`src/rtl/chunked_serial_adder.sv`:
```
// chunked_serial_adder: WIDTH-bit add/subtract, CHUNK bits per clock, LSB chunk first.
// Latency: start accepted at a clock edge -> busy for N=WIDTH/CHUNK cycles -> done pulse in cycle N+1.
// Backpressure: none; start is ignored while busy and accepted in IDLE or in the DONE cycle.
//
// Ports:
//   clk, rst        clock, asynchronous active-high reset
//   start, sub      request an operation; sub=1 selects a-b (cin ignored)
//   a, b, cin       operands and carry-in, latched when start is accepted
//   busy, done      RUN indicator, one-cycle completion pulse
//   sum, cout       result and carry-out (for subtraction cout=1 means no borrow)
//   overflow        two's-complement overflow of the completed operation
module chunked_serial_adder #(
  parameter int WIDTH = 16,
  parameter int CHUNK = 4
) (
  input  logic             clk,
  input  logic             rst,
  input  logic             start,
  input  logic             sub,
  input  logic [WIDTH-1:0] a,
  input  logic [WIDTH-1:0] b,
  input  logic             cin,
  output logic             busy,
  output logic             done,
  output logic [WIDTH-1:0] sum,
  output logic             cout,
  output logic             overflow
);

  localparam int N  = WIDTH / CHUNK;
  localparam int CW = (N > 1) ? $clog2(N) : 1;

  typedef enum logic [1:0] {
    IDLE = 2'd0,
    RUN  = 2'd1,
    DONE = 2'd2
  } state_t;

  state_t           state, state_nxt;
  logic [WIDTH-1:0] a_reg, b_reg, acc, acc_nxt;
  logic             carry_reg;
  logic [CW-1:0]    cnt;
  logic [CHUNK-1:0] s;
  logic             c;
  logic             msb_cin;
  logic             accept;
  logic             last;

  // One shared CHUNK-bit slice; the carry between chunks lives in carry_reg.
  always_comb begin
    {c, s} = {1'b0, a_reg[CHUNK-1:0]} + {1'b0, b_reg[CHUNK-1:0]}
           + {{CHUNK{1'b0}}, carry_reg};
  end

  // Carry into the slice's top bit, recovered from its sum bit. On the final
  // chunk that top bit is bit WIDTH-1 of the full result.
  assign msb_cin = a_reg[CHUNK-1] ^ b_reg[CHUNK-1] ^ s[CHUNK-1];

  // New chunk enters at the top of acc, so after N shifts the LSB chunk has
  // arrived at the bottom.
  generate
    if (CHUNK == WIDTH) begin : g_single
      assign acc_nxt = s;
    end else begin : g_multi
      assign acc_nxt = {s, acc[WIDTH-1:CHUNK]};
    end
  endgenerate

  assign last   = (cnt == CW'(N - 1));
  assign accept = start && (state != RUN);
  assign busy   = (state == RUN);
  assign done   = (state == DONE);

  always_ff @(posedge clk or posedge rst) begin
    if (rst) state <= IDLE;
    else     state <= state_nxt;
  end

  always_comb begin
    state_nxt = state;
    case (state)
      IDLE:    if (start) state_nxt = RUN;
      RUN:     if (last)  state_nxt = DONE;
      DONE:    state_nxt = start ? RUN : IDLE;
      default: state_nxt = IDLE;
    endcase
  end

  always_ff @(posedge clk or posedge rst) begin
    if (rst) begin
      a_reg     <= '0;
      b_reg     <= '0;
      acc       <= '0;
      carry_reg <= 1'b0;
      cnt       <= '0;
      sum       <= '0;
      cout      <= 1'b0;
      overflow  <= 1'b0;
    end else if (accept) begin
      a_reg     <= a;
      b_reg     <= sub ? ~b : b;
      carry_reg <= sub ? 1'b1 : cin;
      cnt       <= '0;
    end else if (state == RUN) begin
      a_reg     <= a_reg >> CHUNK;
      b_reg     <= b_reg >> CHUNK;
      acc       <= acc_nxt;
      carry_reg <= c;
      cnt       <= cnt + CW'(1);
      if (last) begin
        sum      <= acc_nxt;
        cout     <= c;
        overflow <= msb_cin ^ c;
      end
    end
  end

endmodule

```
`config.mk`:
```
export PLATFORM = ihp-sg13g2
export DESIGN_NAME = chunked_serial_adder
export DESIGN_NICKNAME = d
export VERILOG_FILES = /design/src/rtl/chunked_serial_adder.sv
export SDC_FILE = /design/constraint.sdc
export NUM_CORES = 1
export LEC_CHECK = 0
export BUFFER_PORTS_ARGS = -buffer_cell sg13g2_buf_2
export CAP_MARGIN = 20
export CELL_PAD_IN_SITES_DETAIL_PLACEMENT = 1
export CELL_PAD_IN_SITES_GLOBAL_PLACEMENT = 2
export CORE_ASPECT_RATIO = 1.75
export CORE_MARGIN = 17
export CORE_UTILIZATION = 38
export DETAILED_ROUTE_END_ITERATION = 7
export GPL_ROUTABILITY_DRIVEN = 0
export PLACE_DENSITY = 0.9
export SETUP_SLACK_MARGIN = 0.5
export SYNTH_ARGS = -nofsm -noshare
export SYNTH_HDL_FRONTEND = slang
export SYNTH_SLANG_ARGS = --single-unit
```
`constraint.sdc`:
```
create_clock -name clk -period 2.45 [get_ports clk]
set_clock_uncertainty 0.1 [all_clocks]
set_input_delay 0.49 -clock clk [delete_from_list [all_inputs] [get_ports clk]]
set_output_delay 0.49 -clock clk [all_outputs]
set_load 0.02 [all_outputs]
```
==> results by group <==
Finish
  • Post-layout net count: about 450
  • Synth-to-layout area growth: 24.0%
  • N_diodes: 0
  • Storage cell area: 3280 sq um
  • Multi-input gate area: roughly 2300 sq um
  • Fraction of layout cells with a size suffix above 1: between 10% and 20%
  • Number of fill cells: between 900 and 1000

Critical path
  • Critical Path, Cell by Cell: nand2b_1 > inv_4 > buf_1 > buf_1 > buf_1 > buf_1 > buf_1 > nand2_1 > o21ai_1
  • Max incr delay on CP: roughly 200 ps
  • CP Launch Type: flip-flop
  • Crit Path Category: reg2reg
  • Top cell family by delay on the critical path: buffers and inverters
  • Critical path fanouts, max: 8
  • Worst path slowest cell: buf_1
  • CP dominant cell by count: buf_1
  • Arr. time, crit path: 1610 ps
  • Critical path buffers and inverters: 6
  • Critical Path End Type: flip-flop
  • Critical path required time: around 2500 ps

GRT
  • Metal2 usage: 17.0%
  • Metal4 usage in global routing: 0.182%
  • Global route overflow: 0
  • Vias in the first global route: approximately 2700
  • Largest net degree at the start of global routing: 17
  • Most Used Layer, Global Route: Metal2
  • First-pass GRT wire length: 17.2 mm
  • Metal3 Use GR: 9.08%
  • Total track usage: 6.36%
  • Initial antenna violation count: 0

Timing
  • RSZ-0062 raised after global routing: false
  • Setup TNS Final: 0 ps
  • Final worst setup slack: 896 ps
  • Max transition margin: 84.2%
  • Final Max Tran Viols: 0
  • Final Cycle Share: 63.4%
  • Pins over their fanout limit: 1
  • Fmax: 643 MHz
  • Final Hold Vio Count: 0
  • Tmin final: ~1600 ps
  • Final setup vio count: 0
  • Worst Tran Pin Value: slightly below 400 ps

Clock tree
  • CTS tree: done
  • Post-CTS Resized: 0
  • Hold-fix buffers, CTS: 0
  • CTS buffer count: 17
  • Worst-skew pair later-pin latency: 290 ps
  • CTS Sinks: 67
  • Clock Tree Buf Depth: 2
  • Clock root cell: buf_8
  • Post-CTS Repair Setup Buffers: 0
  • H-tree depth: 4
  • Clk slew on worst S/H paths: 30 ps

Pwr
  • VDD IR max: ~5.3 mV
  • Power density over the cells: 671 nW/um^2
  • Lkg Pwr: 487 nW

Job
  • Max cap viols: 0

Placement
  • Place WS: 905 ps
  • HPWL Detailed: 8.47 mm
  • Port bufs: 56

Logic synthesis
  • Synth top area cells: dfrbpq_1 56%, o21ai_1 7.6%, mux2_1 7.2%
  • Area leader, netlist: dfrbpq_1
  • Post-Syn Instances: 318
  • Mapped Nets: 355
  • Mean Syn Cell Area: 18.3 sq um
  • Yosys reg bits: 67
  • Mapped Area: 5810 sq um
  • Synth warnings: 1
  • Sequential element share of the synthesized area: 56.5%
  • Synth top area share: a little under three fifths
  • Netlist cell types: 24

Floorplanning
  • Initial core utilization: 39.3%
  • Die width: ~130 microns
  • Cell Rows: 42
  • IO Count: 57
  • Die height: 198 microns
  • Die area: 25200 sq um
  • Core area: 14800 sq um
  • Taps Inserted: 0

Worst hold path
  • Hold Path Class: reg2reg

Routing
  • DR WL/cell: 26.2 microns
  • DRC violation count after routing: 0
  • Detailed Route Iter0 Violations: 80
  • ANT nets after route: 0
  • Detailed Route WL: 11.0 mm
  • DR vias/cell: 5.74
  • DR vias: between 2000 and 2500
  • TritonRoute pass-1 iters: 4

Outcome
  • Status: finished with violations
  • Violated checks: fanout limit
[through the flow]
stage | total power [mW] | utilization [%] | hold slack (ps) | instances | area, sq um
global placement | 3.43 | 43.2 | 166 | 389 | 6390
floorplan | 3.12 | - | 160 | 318 | 5820
finish | 4.84 | 48.8 | 176 | 419 | 7210
global route | 5.08 | 48.8 | 186 | 419 | 7210
detailed placement | 3.48 | 43.2 | 174 | 389 | 6390
CTS | 4.89 | 48.8 | 179 | 419 | 7210
[final timing paths]
kind	start	to	slack, ps	depth (start not counted)
max	state[1]	b_reg[1]	900	9
min	a_reg[9]	a_reg[5]	180	2
max reg2reg	state[1]	b_reg[1]	900	9
max in group asynchronous	rst	sum[13]	1370	4
min reg2reg	a_reg[9]	a_reg[5]	180	2
min in group asynchronous	rst	b_reg[10]	370	2
[logic make-up (layout without fill, tap and decap cells)]
kind of cell | after synthesis | in the layout | share of synthesized area, %
simple gates | 101 | 101 | 13.8
compound gates | 76 | 76 | 12.3
flops | 67 | 67 | 56.5
buf+inv | 27 | 128 | 4.28
xor+xnor | 24 | 24 | 5.99
mux | 23 | 23 | 7.18
[layout make-up]
type | instances | area share [%]
Sequential cell | 67 | 45.5
Multi-Input combinational cell | 224 | 31.7
Timing Repair Buffer | 93 | 10.8
Clock buffer | 17 | 10.4
Clock inverter | 13 | 0.982
Inverter | 5 | 0.654
[cell usage after synthesis (all sizes together)]
cell / number
xor2: 2
a221oi: 2
a21o: 4
nor3: 1
or3: 1
dfrbpq: 67
nand4: 2
nor2b: 12
mux2: 23
a21oi: 21
nand2: 56
nand3: 6
nand3b: 1
nand2b: 9
nor2: 13
inv: 5
xnor2: 22
buf: 22
o21ai: 49
[layout by cell type (no fill, tap or decap)]
master	count
buf_2	56
mux2_1	23
buf_16	16
nand3b_1	1
inv_2	1
nand3_1	6
nor2b_1	12
nand2_1	56
xnor2_1	22
buf_1	37
xor2_1	2
inv_1	15
nand4_1	2
nand2b_1	9
nor2_1	13
a21oi_1	21
a21o_1	4
inv_4	1
nor3_1	1
o21ai_1	49
inv_8	1
or3_1	1
a221oi_1	2
buf_8	1
dfrbpq_1	67
[where the power goes]
| group | internal (mW) | switching [mW] |
|---|---|---|
| registers | 2.15 | 0.197 |
| logic | 0.517 | 0.583 |
| clock network | 0.991 | 0.398 |
[layer usage]
layer | wire (microns) | vias up | part of all wire [%]
Metal1 | - | 1317 | -
Metal4 | 147 | 0 | 1.3
Metal2 | 6400 | 1067 | 58
Metal3 | 4440 | 20 | 40
Metal5 | 0 | - | 0
[worst register-to-register path, stage by stage (launching register included)]
cell and delay (ps):
dfrbpq_1 190, nand2b_1 130, inv_4 50, buf_1 120
buf_1 180, buf_1 200, buf_1 170, buf_1 150
nand2_1 80, o21ai_1 50
(Power assumes the default switching activity.)
